## src/rtl/jk_mod_counter_if.sv

```systemverilog
// Control and status bundle for the modulo-N JK counter.
// The counter takes the slave side; whatever sequences or cascades it takes the master side.
interface jk_mod_counter_if #(
   parameter int WIDTH = 4
);
   logic             enable;
   logic             up;
   logic             load;
   logic [WIDTH-1:0] load_value;
   logic [WIDTH-1:0] count;
   logic             terminal;
   logic             load_err;

   modport master (
      output enable, up, load, load_value,
      input  count, terminal, load_err
   );

   modport slave (
      input  enable, up, load, load_value,
      output count, terminal, load_err
   );
endinterface

```

## src/rtl/jk_mod_counter.sv

```systemverilog
// Modulo-N up/down counter built from JK stages in toggle form.
// Supports parallel load with range rejection and a terminal flag for cascading.
module jk_mod_counter #(
   parameter int WIDTH   = 4,
   parameter int MODULUS = 10
) (
   input  logic            clock,
   input  logic            reset,
   jk_mod_counter_if.slave bus
);
   localparam logic [WIDTH-1:0] MAX_VAL = WIDTH'(MODULUS - 1);
   localparam logic [31:0]      MOD_U   = 32'(MODULUS);

   logic [WIDTH-1:0] q;
   logic [WIDTH-1:0] j;
   logic [WIDTH-1:0] k;
   logic [WIDTH-1:0] tgl;
   logic [WIDTH-1:0] force_val;
   logic             force_en;
   logic             load_ok;
   logic             at_max;
   logic             at_zero;
   logic             out_of_range;
   logic             lerr_q;

   assign load_ok      = (32'(bus.load_value) < MOD_U);
   assign at_max       = (q == MAX_VAL);
   assign at_zero      = (q == '0);
   assign out_of_range = (32'(q) >= MOD_U);

   // Bit i toggles when every lower bit is 1 (up) or 0 (down): a ripple-free carry chain.
   always_comb begin
      logic run;
      tgl = '0;
      run = 1'b1;
      for (int i = 0; i < WIDTH; i++) begin
         tgl[i] = run;
         run    = run & (bus.up ? q[i] : ~q[i]);
      end
   end

   // Loads and wraps force a target pattern through J/K; ordinary steps use J=K=toggle.
   always_comb begin
      force_en  = 1'b0;
      force_val = '0;
      j         = '0;
      k         = '0;
      if (bus.load) begin
         force_en  = load_ok;
         force_val = bus.load_value;
      end else if (bus.enable) begin
         if (out_of_range || (bus.up && at_max)) begin
            force_en = 1'b1;
         end else if (!bus.up && at_zero) begin
            force_en  = 1'b1;
            force_val = MAX_VAL;
         end else begin
            j = tgl;
            k = tgl;
         end
      end
      if (force_en) begin
         j = force_val;
         k = ~force_val;
      end
   end

   always_ff @(posedge clock) begin
      if (reset) begin
         q      <= '0;
         lerr_q <= 1'b0;
      end else begin
         q      <= (j & ~q) | (~k & q);
         lerr_q <= bus.load & ~load_ok;
      end
   end

   assign bus.count    = q;
   assign bus.load_err = lerr_q;
   assign bus.terminal = ~reset & bus.enable & ~bus.load &
                         ((bus.up & at_max) | (~bus.up & at_zero));
endmodule

```

## src/flat_wrapper.sv

```systemverilog
// flat-port wrapper written by rule: the top's interface ports become plain ports
module jk_mod_counter_flat 
#(
   parameter int WIDTH   = 4,
   parameter int MODULUS = 10
)
  (clock, reset, bus_enable, bus_up, bus_load, bus_load_value, bus_count, bus_terminal, bus_load_err);
  jk_mod_counter_if #(.WIDTH(WIDTH)) bus_i ();
  input  logic clock;
  input  logic reset;
  input wire logic [$bits(bus_i.enable)-1:0] bus_enable;
  input wire logic [$bits(bus_i.up)-1:0] bus_up;
  input wire logic [$bits(bus_i.load)-1:0] bus_load;
  input wire logic [$bits(bus_i.load_value)-1:0] bus_load_value;
  output wire logic [$bits(bus_i.count)-1:0] bus_count;
  output wire logic [$bits(bus_i.terminal)-1:0] bus_terminal;
  output wire logic [$bits(bus_i.load_err)-1:0] bus_load_err;
  assign bus_i.enable = bus_enable;
  assign bus_i.up = bus_up;
  assign bus_i.load = bus_load;
  assign bus_i.load_value = bus_load_value;
  assign bus_count = bus_i.count;
  assign bus_terminal = bus_i.terminal;
  assign bus_load_err = bus_i.load_err;
  jk_mod_counter #(.WIDTH(WIDTH), .MODULUS(MODULUS)) u_core (.clock(clock), .reset(reset), .bus(bus_i));
endmodule
```

## config.mk

```make
export PLATFORM = asap7
export DESIGN_NAME = jk_mod_counter_flat
export DESIGN_NICKNAME = d
export VERILOG_FILES = /design/src/rtl/jk_mod_counter_if.sv /design/src/rtl/jk_mod_counter.sv /design/src/flat_wrapper.sv
export SDC_FILE = /design/constraint.sdc
export NUM_CORES = 1
export LEC_CHECK = 0
export BUFFER_PORTS_ARGS = -buffer_cell BUFx2_ASAP7_75t_R
export CAP_MARGIN = 20
export CORE_MARGIN = 2
export CORE_UTILIZATION = 33
export CORNER = BC
export CTS_CLUSTER_DIAMETER = 30
export DETAILED_ROUTE_END_ITERATION = 10
export PLACE_DENSITY_LB_ADDON = 0.25
export SYNTH_ARGS = -nofsm -noshare
export SYNTH_HDL_FRONTEND = slang
export SYNTH_SLANG_ARGS = --single-unit
```

## constraint.sdc

```tcl
# times in ps, capacitances in fF
create_clock -name clock -period 280 [get_ports clock]
set_input_delay 14 -clock clock [delete_from_list [all_inputs] [get_ports clock]]
set_output_delay 14 -clock clock [all_outputs]
set_load 0.5 [all_outputs]
```

=== Word-level counts from Yosys, hierarchy flattened ===
Index checks and enable logic that the tools add are counted.
W data, S select, Z words.

* Register bits after elaboration: 5
* Output and inout bits: 6

* $lt $le $gt $ge: 2
* Eq/ne operators: 1
* Mux-type cells: 17
* Bitwise gates (word level): 22
* Reductions and logical operators: 5

{| class="wikitable"
|+ Operator list
! operator !! number
|-
| $mux W4 || 10
|-
| $not A4 Y4 || 3
|-
| $and A1 B1 Y1 || 8
|-
| $and A4 B4 Y4 || 2
|-
| $mux W1 || 7
|-
| $not A1 Y1 || 7
|-
| $eq A4 B4 Y1 const B || 1
|-
| $ge A4 B4 Y1 const B || 1
|-
| $logic_not A4 Y1 || 1
|-
| $lt A4 B4 Y1 const B || 1
|-
| $or A4 B4 Y4 || 1
|-
| $logic_and A1 B1 Y1 || 2
|-
| $logic_not A1 Y1 || 1
|-
| $logic_or A1 B1 Y1 || 1
|-
| $or A1 B1 Y1 || 1
|}

=== Depth between registers and ports, before layout ===
Gate-level depths: netlist (run 1).

* Word-level depth: 12
* Gate-level depth with buffers: 6
* Gate-level depth less buffers: 5

=== Least setup slack after synthesis (run 1) ===
Ideal clock, no wire load.

* Kind: reg-to-reg
* Start: register u_core.q[1] (netlist: u_core.bus.count[1])
* End: register u_core.q[2] (netlist: u_core.bus.count[2])
* Setup time: 15.2 ps
* Arrival time: 151.2 ps
* Slack: 113.6 ps
* Cell stages (with the launch flop): 6
* Path buffers: 0
* Period minus slack after synthesis: 166.4 ps
* Path through: DFFHQNx1 NAND2x2 OR4x1 OAI21x1 OA31x2 OA211x2

* Cells in the longest elaborated chain, start to end: 11

{| class="wikitable"
|+ RTL lines
! element !! RTL line !! text
|-
| start: declaration || jk_mod_counter.sv:14 || <nowiki>logic [WIDTH-1:0] q;</nowiki>
|-
| start signal: assignment || jk_mod_counter.sv:73 || <nowiki>q <= (j & ~q) | (~k & q);</nowiki>
|-
| branches (longest 10 deep; another with $ge A4 B4 Y1) || -- ||
|-
| $or A4 B4 Y4 (*) || jk_mod_counter.sv:73 ||
|}

Mark *: on every way between the ends.
A chain may end at the register's enable or synchronous reset.

=== Worst setup path in the final report (run 1) ===
* Start: register u_core.q[2] (netlist: u_core.bus.count[2])
* End: register u_core.q[2] (netlist: u_core.bus.count[2])

* Cells in the longest elaborated chain, start to end: 11

{| class="wikitable"
|+ RTL lines
! element !! RTL line
|-
| branches (longest 10 deep; another with $ge A4 B4 Y1) || --
|-
| $or A4 B4 Y4 (*) || jk_mod_counter.sv:73
|}

Marked as above.

==> results of run 1 <==
layout make-up:
type	instances	share of cell area
Timing Repair Buffer	15	0.120
Inverter	9	0.0511
Clock buffer	4	0.0319
Tap cell	32	0.102
Multi-Input combinational cell	46	0.535
Sequential cell	5	0.160
power groups by stage:
| stage | registers [mW] | clock network (mW) | logic, mW |
|---|---|---|---|
| after floorplan | 0.0339 | 0 | 0.0302 |
| after global placement | 0.0354 | 0 | 0.0359 |
| after detailed placement | 0.0354 | 0 | 0.0359 |
| after CTS | 0.0347 | 0.0309 | 0.0363 |
| after global routing | 0.0350 | 0.0322 | 0.0380 |
| final | 0.0347 | 0.0307 | 0.0360 |
per-stage QoR:
stage | util | setup slack [ps]
floorplan | - | 114
finish | 0.466 | 108
global route | 0.466 | 102
global placement | 0.447 | 106
CTS | 0.466 | 108
detailed placement | 0.447 | 103
flip-flops by register name, indices dropped and copies added (netlist names):
signal and count:
u_core.bus.load_err 1, u_core.bus.count 4
what timing repair did:
item	CTS	global route
endpoints found under the setup margin	0	0
resized for setup	0	0
endpoints found under the hold margin	1	0
hold buffers	1	0
layer usage:
metal,up-vias,share of wire,GRT usage
M1,256,-,-
M5,0,0.033,0.00651
M7,-,0,0
M2,306,0.33,0.0492
M3,34,0.53,0.0562
M4,13,0.092,0.0177
M6,0,0,0
cell families (layout without fill, tap and decap cells):
group / count (synthesis) / in the layout / share of synthesized area
simple gates: 26 / 26 / 0.363
compound gates: 19 / 19 / 0.305
buf+inv: 11 / 28 / 0.103
flops: 5 / 5 / 0.206
xor+xnor: 1 / 1 / 0.0227
worst max path at each step:
| stage | cells after the start | slack [ps] | endpoint | from |
|---|---|---|---|---|
| 3_3_place_gp | 5 | 106 | u_core.bus.count[2] | u_core.bus.count[2] |
| 5_1_grt | 5 | 102 | u_core.bus.count[2] | u_core.bus.count[3] |
| 3_5_place_dp | 5 | 103 | u_core.bus.count[2] | u_core.bus.count[2] |
| 4_1_cts | 5 | 108 | u_core.bus.count[2] | u_core.bus.count[2] |
| 2_1_floorplan | 5 | 114 | u_core.bus.count[2] | u_core.bus.count[1] |
| 6_report | 5 | 108 | u_core.bus.count[2] | u_core.bus.count[2] |
Yosys cell counts, drive strengths merged:
master / n / area (um2)
AND2: 2 / 0.175
OA21: 5 / 0.510
INV: 9 / 0.467
OAI21: 3 / 0.350
OAI22: 1 / 0.146
OR2: 1 / 0.0875
OR3: 6 / 0.554
BUF: 2 / 0.262
NAND2: 5 / 0.496
NOR3: 1 / 0.160
AND3: 3 / 0.262
DFFHQN: 5 / 1.46
OR4: 3 / 0.306
OA211: 3 / 0.350
NOR2: 1 / 0.0875
AOI21: 2 / 0.233
AO21: 4 / 0.350
OA31: 1 / 0.219
XOR2: 1 / 0.160
AND4: 4 / 0.437
worst max-delay path, stage by stage (launching register included):
cell and delay, ps:
DFFHQNx1 57, NAND2x2 13, OR4x1 32, OAI21x1 14, OA31x2 27, OA211x2 19
==> metrics.md, run 1 <==
| Metric | Value |
|---|---|
| Routed WL | `152 um` |
| M4 wire len | `14 um` |
| Hold Crit Class | `input pin to flip-flop` |
| Cell row count | `16` |
| Worst path required time | `298 ps` |
| Worst Skew | `1.32 ps` |
| Worst Hold Path EP | `u_core.bus.load_err` |
| Leak Pwr | `5.41 nW` |
| Worst R2R End | `u_core.bus.count[2]` |
| RSZ-0062 raised after global routing | `no` |
| Nets@finish | `89` |
| Yosys warning count | `1` |
| Reg-to-Reg Start | `u_core.bus.count[2]` |
| Fin area | `9.13 um2` |
| Area grow syn2layout | `29.1%` |
| Seq. cell area | `1.46 um2` |
| Tcrit/Tclk final | `0.614` |
| PwrDens | `11,100 nW/um2` |
| Psw | `0.0345 mW` |
| Grt ovf | `0` |
| Clock Pin Slew Worst Setup and Hold Paths | `10 ps` |
| Input/output buffers | `14` |
| TNS Setup | `0 ps` |
| Final setup violation count | `0` |
| M3 Routed Length | `81 um` |
| Number of global-route vias before repair | `613` |
| Average wire per standard cell | `1.37 um` |
| DP Cell Count | `106` |
| Worst R2R Setup Slack | `108 ps` |
| Commonest non-fill, non-tap cell in the layout | `BUFx2` |
| DIE HEIGHT | `8.63 um` |
| Fin. Hold Viols | `0` |
| Sink Count | `5` |
| Internal power | `0.0669 mW` |
| Vias per inst | `5.49` |
| Crit start category | `flip-flop` |
| Share of layout cells above drive strength 1 | `0.519` |
| Core region area | `19.6 um2` |
| Post-Synthesis Cells | `62` |
| Final Critical Period | `172 ps` |
| Most frequent cells in the layout | `BUFx2, INVx1, OA21x2, DFFHQNx1` |
| Pins Over Slew Limit | `0` |
| Placed wire-length estimate | `133 um` |
| Synth unique cells | `26` |
| Syn_nets | `71` |
| DRT iter0 DRCs | `47` |
| Endpoint class of the critical path | `flip-flop` |
| Fmax | `5.81 GHz` |
| Cell depth of the worst hold path | `3` |
| Worst EP arrival | `190 ps` |
| Hold path start | `bus_load_value[3]` |
| Register area share after synthesis | `0.206` |
| M2 Wirelength | `50 um` |
| Largest net degree at the start of global routing | `9` |
| Slew @ Worst Pin | `52.7 ps` |
| Full die area | `74.5 um2` |
| CTS Buffer Depth | `2` |
| Outcome | `completed` |
| Starting Density | `0.361` |
| Via count | `609` |
| Combinational Power Share | `0.355` |
| Ports | `15` |
| Die width | `8.63 um` |
| Non-Filler Instances | `111` |
| Syn Std Cell Area | `7.07 um2` |
| Global-route wire length before repair | `266 um` |
| Flop pwr share | `0.342` |
| CTS Buf Count | `3` |
| Drt first pass iters | `2` |
| Placed instance area | `8.76 um2` |
| Post-CTS Setup Bufs | `0` |
| Antenna cells | `0` |
| CTS tree | `built` |
| Clk pwr share | `0.303` |
| Post-synthesis register bit count | `5` |
| Overall power | `0.101 mW` |
| Global Route Usage Sum | `0.0268` |
| CP Max Fanout | `7` |
| Drc violations | `0` |
| Worst skew pair latency | `27 ps` |
| Worst R2R Path Depth | `5` |
| Clock Tree Root | `BUFx2` |
| Final Wtd Congestion | `0.513` |
| Mean post-synth cell area | `0.114 um2` |
| VDD IR max | `2.34 mV` |
| Hold WS | `8.03 ps` |
| Multi-input gate area | `4.88 um2` |
| Post-DRT Antenna Nets | `0` |
| Max cap viols | `0` |
| CTS HTree Levels | `1` |
| Critical path class | `flip-flop to flip-flop` |
| Switch share | `0.340` |
| Max-slew headroom | `0.835` |
| Fill cell count | `125` |
Note: power is estimated with default switching activity, not from simulation.
==> inputs of run 2 (changes only) <==
--- a/config.mk
+++ b/config.mk
@@ -5,6 +5,7 @@
 export SDC_FILE = /design/constraint.sdc
 export NUM_CORES = 1
 export LEC_CHECK = 0
+export ABC_AREA = 1
 export BUFFER_PORTS_ARGS = -buffer_cell BUFx2_ASAP7_75t_R
 export CAP_MARGIN = 20
 export CORE_MARGIN = 2
==> constraint.sdc (replaced) <==
# times in ps, capacitances in fF
create_clock -name clock -period 160 [get_ports clock]
set_input_delay 8 -clock clock [delete_from_list [all_inputs] [get_ports clock]]
set_output_delay 8 -clock clock [all_outputs]
set_load 0.5 [all_outputs]
==> metrics.md, run 2 <==
| Metric | Value |
|---|---|
| Outcome | `complete, but fails checks` |
| Failing checks | `negative setup slack` |
| Ranking of synthesized cells by area | `DFFHQNx1, OAI21x1, NOR2x2` |
| Final Worst Setup Slack | `-14.4 ps (-122 ps)` |
| Global-route wire length before repair | `299 um (+12%)` |
| Final Critical Period | `174 ps` |
| Worst Setup EP | `bus_terminal` |
| Sink Count | `5 (unchanged)` |
| Mean post-synth cell area | `0.117 um2 (+2.9%)` |
| Share of layout cells above drive strength 1 | `0.563 (+0.0435)` |
| M4 wire len | `18 um (+29%)` |
| Largest net degree at the start of global routing | `7 (-2)` |
| Crit path depth | `7 (+2)` |
| Endpoint class of the critical path | `primary output` |
| Worst path required time | `152 ps (-146 ps)` |
| Register area share after synthesis | `0.161 (-0.0449)` |
| Clock Tree Root | `BUFx2` |
| Cell accounting for the most synthesized area | `DFFHQNx1` |
| Average wire per standard cell | `1.18 um (-14%)` |
| Count leader, synth | `INVx1` |
| Fin. Hold Viols | `0 (unchanged)` |
| Worst R2R End | `u_core.bus.count[3]` |
| Pre-CTS setup slack | `-14.2 ps (-118 ps)` |
| Ports | `15 (unchanged)` |
| PwrDens | `19,200 nW/um2 (+73%)` |
| Syn Std Cell Area | `9.04 um2 (+28%)` |
| Post-synth top cells | `INVx1, NAND2x1, NOR2x1, OAI21x1` |
| TNS Setup | `-48.0 ps (-48.0 ps)` |
| Vias per inst | `4.84 (-12%)` |
| Number of global-route vias before repair | `700 (+14%)` |
| Largest family of logic cells by synthesized area | `simple AND/OR/NAND/NOR gates` |
| M2 Wirelength | `74 um (+48%)` |
| DIE HEIGHT | `9.23 um (+7.0%)` |
| Die width | `9.23 um (+7.0%)` |
| Input/output buffers | `14 (unchanged)` |
| Worst EP arrival | `166 ps (-24 ps)` |
| Clock Pin Slew Worst Setup and Hold Paths | `9 ps (about the same)` |
| Post-synthesis xor/xnor area fraction | `0.0177 (-0.00494)` |
| Post-synth top area share | `0.161 (-0.0449)` |
| Fill cell count | `158 (+26%)` |
| Drt first pass iters | `1 (-1)` |
| Area grow syn2layout | `40.6%` |
| Critical path class | `flip-flop to primary output` |
| CP Max Fanout | `3 (-4)` |
| Routed WL | `175 um (+15%)` |
| Cell row count | `18 (+2)` |
| Syn_nets | `86 (+21%)` |
| Final setup violation count | `5 (+5)` |
| Commonest non-fill, non-tap cell in the layout | `BUFx2` |
| VDD IR max | `5.64 mV (+140%)` |
| Slew @ Worst Pin | `47.2 ps (-5.48 ps)` |
| Starting Density | `0.363 (+0.00175)` |
| Hold Crit Class | `input pin to flip-flop` |
| CP Buf/Inv Count | `4 (+4)` |
| Nets@finish | `122 (+37%)` |
| Crit start category | `flip-flop` |
| Final Wtd Congestion | `0.496 (-3.2%)` |
| Synth unique cells | `24 (-7.7%)` |
| Max reg flops | `4 (unchanged)` |
| M3 Routed Length | `78 um (-3.7%)` |
| RSZ-0062 raised after global routing | `yes` |
| Post-synth ARST share | `0 (unchanged)` |
| CTS Buf Count | `3 (unchanged)` |
| Worst path max stage delay | `53 ps (-4 ps)` |
| Tcrit/Tclk final | `1.09` |
| Drc violations | `0 (unchanged)` |
| Worst setup path start | `u_core.bus.count[2]` |
| CTS Buffer Depth | `2 (unchanged)` |
| Slowest CP cell | `DFFHQNx2` |
| Post-DRT Antenna Nets | `0 (unchanged)` |
| Worst Skew | `0.907 ps (-0.409 ps)` |
| Top delay family on crit path | `flip-flops` |
| Post-synth top flop | `DFFHQNx1` |
| Area share of fa/ha/maj cells after synthesis | `0 (unchanged)` |
| Worst skew pair latency | `26 ps (about the same)` |
| Core region area | `24.9 um2 (+27%)` |
| Placed wire-length estimate | `156 um (+17%)` |
| Post-synthesis register bit count | `5 (unchanged)` |
| Simple-Gate Fraction of Synth Area | `0.427 (+0.0645)` |
| CTS HTree Levels | `1 (unchanged)` |
| Leak Pwr | `8.32 nW (+54%)` |
| Post-synthesis compound-gate area fraction | `0.229 (-0.0761)` |
| Max cap viols | `0 (unchanged)` |
| Cell breakdown of the critical path | `INVx5 -> NOR2x2 -> INVx3 -> NOR2x2 -> BUFx3 -> OA211x2 -> BUFx3` |
| Post-Synthesis Cells | `77 (+24%)` |
| Hold WS | `6.18 ps (-1.85 ps)` |
| Max-slew headroom | `0.852 (+0.0171)` |
| DRT iter0 DRCs | `0 (-100%)` |
| Grt ovf | `0 (unchanged)` |
| Worst R2R Setup Slack | `-11 ps (-119 ps)` |
| Reg-to-Reg Start | `u_core.bus.count[0]` |
| Most frequent cells in the layout | `BUFx2, BUFx3, INVx1, NOR2x1, OAI21x1` |
| Full die area | `85.2 um2 (+14%)` |
| Global Route Usage Sum | `0.0265 (-0.000280)` |
| Worst R2R Path Depth | `10 (+5)` |
| Fmax | `5.73 GHz` |
| Pins Over Slew Limit | `0 (unchanged)` |
| CTS tree | `built` |
| Via count | `717 (+18%)` |
| Antenna cells | `0 (unchanged)` |
| Yosys warning count | `1 (unchanged)` |
## run 2: cell types whose count changed after synthesis, sizes merged, moves of 4 or more
cell   delta
OAI21     +4
INV       +7
NAND2     +5
NOR2     +11
OR3       -6
AND4      -4
## run 2: worst min path at each step
stage                           start                  end  slack [ps]  cells after the start
global route        bus_load_value[3]  u_core.bus.load_err           7                      4
finish              bus_load_value[3]  u_core.bus.load_err           6                      4
global placement             bus_load  u_core.bus.load_err          27                      2
floorplan                    bus_load  u_core.bus.load_err           8                      1
detailed placement           bus_load  u_core.bus.load_err          27                      2
CTS                 bus_load_value[3]  u_core.bus.load_err           6                      4
## run 2: final cells by class
cell class / instances / area, um2 / share of cell area
clock buffers: 4 / 0.292 / 0.0229
multi-input cells: 53 / 6.15 / 0.484
flip-flops and latches: 5 / 1.47 / 0.116
inverters: 16 / 0.933 / 0.0734
well taps: 36 / 1.05 / 0.0826
repair buffers: 34 / 2.81 / 0.221
## run 2: repair_timing
action / in CTS / in global routing
pin swaps: 6 / 3
endpoints found under the hold margin: 2 / 0
setup buffers: 3 / 0
endpoints found under the setup margin: 5 / 5
hold buffers: 2 / 0
gates resized for setup: 2 / 0
## run 2: metrics by stage
step	cells	power, mW	cell area, um2	utilization
floorplan	77	0.156	9.05	-
global placement	139	0.187	11.9	0.479
detailed placement	139	0.187	11.9	0.479
CTS	148	0.246	12.7	0.510
global route	148	0.253	12.7	0.510
finish	148	0.244	12.7	0.510
## run 2: worst register-to-register path, stage delays in order (launching register included)
cell	delay, ps
DFFHQNx1	44
BUFx3	22
BUFx3	15
NAND2x1	7
NOR2x1	9
NAND2x1	8
NAND2x1	10
NOR3x1	15
NAND3x1	14
NAND2x1	10
AOI21x1	8
## run 2: routing by layer
layer | global-route usage | vias to the layer above | share of wire
M4 | 0.0164 | 7 | 0.10
M7 | 0 | - | 0
M2 | 0.0553 | 375 | 0.42
M1 | - | 308 | -
M3 | 0.0491 | 27 | 0.45
M5 | 0.00854 | 0 | 0.017
M6 | 0 | 0 | 0
## run 2: cells by family (layout without fill, tap and decap cells)
| kind of cell | Yosys count | count (layout) |
|---|---|---|
| flops | 5 | 5 |
| simple gates | 34 | 34 |
| buf+inv | 19 | 54 |
| xor+xnor | 1 | 1 |
| compound gates | 18 | 18 |
## run 2: power by group
| part | switching, mW | total (mW) | internal (mW) |
|---|---|---|---|
| sequential | 0.00675 | 0.0609 | 0.0542 |
| combinational | 0.0683 | 0.131 | 0.0628 |
| clock | 0.0194 | 0.0521 | 0.0327 |
| total | 0.0944 | 0.244 | 0.150 |
==> inputs of run 3 (changes only) <==
--- a/config.mk
+++ b/config.mk
@@ -5,7 +5,6 @@
 export SDC_FILE = /design/constraint.sdc
 export NUM_CORES = 1
 export LEC_CHECK = 0
-export ABC_AREA = 1
 export BUFFER_PORTS_ARGS = -buffer_cell BUFx2_ASAP7_75t_R
 export CAP_MARGIN = 20
 export CORE_MARGIN = 2
==> metrics.md, run 3 (synthesis gave the netlist of run 1 again) <==
| Metric | Value |
|---|---|
| PwrDens | `19,400 nW/um2 (+1.1%)` |
| Cell breakdown of the critical path | `BUFx3 -> OR4x1 -> AO21x1 -> OR4x1 -> AND4x2` |
| DRT iter0 DRCs | `10 (+10)` |
| Critical path class | `flip-flop to flip-flop` |
| Largest net degree at the start of global routing | `9 (+2)` |
| Nets@finish | `97 (-20%)` |
| Worst path max stage delay | `45 ps (-8 ps)` |
| Cell repeated most along the worst path | `OR4x1` |
| CTS Buffer Depth | `2 (unchanged)` |
| Max-slew headroom | `0.900 (+0.0480)` |
| DIE HEIGHT | `8.63 um (-6.5%)` |
| RSZ-0062 raised after global routing | `no` |
| Final Critical Period | `156 ps (-18.2 ps)` |
| Worst setup path start | `u_core.bus.count[0]` |
| Pins Over Slew Limit | `0 (unchanged)` |
| Global Route Usage Sum | `0.0290 (+0.00249)` |
| Clock Pin Slew Worst Setup and Hold Paths | `10 ps (about the same)` |
| Antenna cells | `0 (unchanged)` |
| Full die area | `74.5 um2 (-13%)` |
| Final setup violation count | `0 (-5)` |
| Top delay family on crit path | `simple AND/OR/NAND/NOR gates` |
| Worst EP arrival | `179 ps (+13 ps)` |
| Hold path start | `bus_load_value[3]` |
| Slowest CP cell | `DFFHQNx2` |
| Placed wire-length estimate | `146 um (-6.4%)` |
| CP Buf/Inv Count | `1 (-3)` |
| Pre-CTS setup slack | `1.07 ps (+15.2 ps)` |
| Worst path required time | `183 ps (+31 ps)` |
| Drt first pass iters | `3 (+2)` |
| Global-route wire length before repair | `278 um (-7.0%)` |
| Most frequent cells in the layout | `BUFx2, BUFx3, INVx1, OA21x2` |
| Starting Density | `0.361 (-0.00175)` |
| Core region area | `19.6 um2 (-21%)` |
| M4 wire len | `11 um (-39%)` |
| Number of global-route vias before repair | `652 (-6.9%)` |
| Endpoint class of the critical path | `flip-flop` |
| Commonest non-fill, non-tap cell in the layout | `BUFx2` |
| M3 Routed Length | `88 um (+13%)` |
| Final Wtd Congestion | `0.517 (+4.1%)` |
| Hold Crit Class | `input pin to flip-flop` |
| Non-Filler Instances | `119 (-20%)` |
| Crit path depth | `5 (-2)` |
| Reg-to-Reg Start | `u_core.bus.count[0]` |
| Worst skew pair latency | `27 ps (about the same)` |
| CTS tree | `built` |
| Outcome | `completed` |
| Share of layout cells above drive strength 1 | `0.598 (+0.0352)` |
| Drc violations | `0 (unchanged)` |
| Worst R2R Path Depth | `5 (-5)` |
| Grt ovf | `0 (unchanged)` |
| CTS resizes | `0 (-2)` |
| Routed WL | `172 um (-1.7%)` |
| Max reg flops | `4 (unchanged)` |
| VDD IR max | `3.55 mV (-37%)` |
| Max cap viols | `0 (unchanged)` |
| Post-DRT Antenna Nets | `0 (unchanged)` |
| Crit start category | `flip-flop` |
| M2 Wirelength | `60 um (-19%)` |
| Fin. Hold Viols | `0 (unchanged)` |
| Input/output buffers | `14 (unchanged)` |
| Leak Pwr | `6.41 nW (-23%)` |
| Final Worst Setup Slack | `3.81 ps (+18.2 ps)` |
| Hold WS | `1.81 ps (-4.38 ps)` |
| CP Max Fanout | `4 (+1)` |
| Clock Tree Root | `BUFx2` |
| Ports | `15 (unchanged)` |
| DP Cell Count | `112 (-19%)` |
| Cell row count | `16 (-2)` |
| Slew @ Worst Pin | `31.9 ps (-15.4 ps)` |
| Cell depth of the worst hold path | `3 (-1)` |
| CTS HTree Levels | `1 (unchanged)` |
| Die width | `8.63 um (-6.5%)` |
| Fmax | `6.40 GHz (+12%)` |
| Sink Count | `5 (unchanged)` |
| CTS Buf Count | `3 (unchanged)` |
| Tcrit/Tclk final | `0.976 (-0.114)` |
| Average wire per standard cell | `1.45 um (+22%)` |
| Worst Skew | `0.981 ps (+0.0737 ps)` |
| Via count | `663 (-7.5%)` |
| Area grow syn2layout | `40.4%` |
| Vias per inst | `5.57 (+15%)` |
## run 3: changes by cell type in the layout (fill, tap and decap cells not counted), moves of 3 or more
| cell | delta |
|---|---|
| OA21x2 | +3 |
| AOI21x1 | -3 |
| OR4x1 | +3 |
| OAI21x1 | -4 |
| NOR2x2 | -5 |
| NAND2x2 | -3 |
| NOR2x1 | -6 |
| OR3x1 | +4 |
| INVx1 | -5 |
| BUFx3 | -11 |
## run 3: path summary, 6_finish.rpt
kind	end	slack, ps
hold / removal	u_core.bus.load_err	2
hold reg to reg	u_core.bus.count[0]	72
setup reg to reg	u_core.bus.count[3]	4
setup / recovery	u_core.bus.count[3]	4
## run 3: cell type report
class	instances	area, um2
Multi-Input combinational cell	46	4.88
Fill cell	124	9.67
Timing Repair Buffer	23	1.85
Sequential cell	5	1.50
Tap cell	32	0.933
Clock buffer	4	0.292
Inverter	9	0.467
## run 3: routing by layer
metal  GRT usage  part of all wire
M7             0                 0
M6             0                 0
M5        0.0168             0.070
M4        0.0139             0.064
M3        0.0594              0.51
M2        0.0511              0.35
## run 3: metrics by stage
step	TNS, ps	power (mW)	utilization	cell area, um2
final	0	0.193	0.507	9.93
after global routing	0	0.199	0.507	9.93
after CTS	0	0.191	0.498	9.75
after detailed placement	0	0.136	0.479	9.39
after global placement	0	0.136	0.479	9.39
after floorplan	-0.464	0.113	-	7.12
## run 3: what timing repair did
action	in CTS	in global routing
hold buffers	1	0
endpoints found under the setup margin	0	1
setup buffers	0	2
hold endpoints to repair	1	0
## run 3: power by group
part	switching (mW)	internal, mW
logic	0.0390	0.0420
registers	0.00346	0.0534
clock network	0.0220	0.0328
## run 3: worst reg2reg max path, stage delays in order (launching register included)
cell      delay, ps
DFFHQNx2         45
BUFx3            19
OR4x1            31
AO21x1           17
OR4x1            26
AND4x2           15
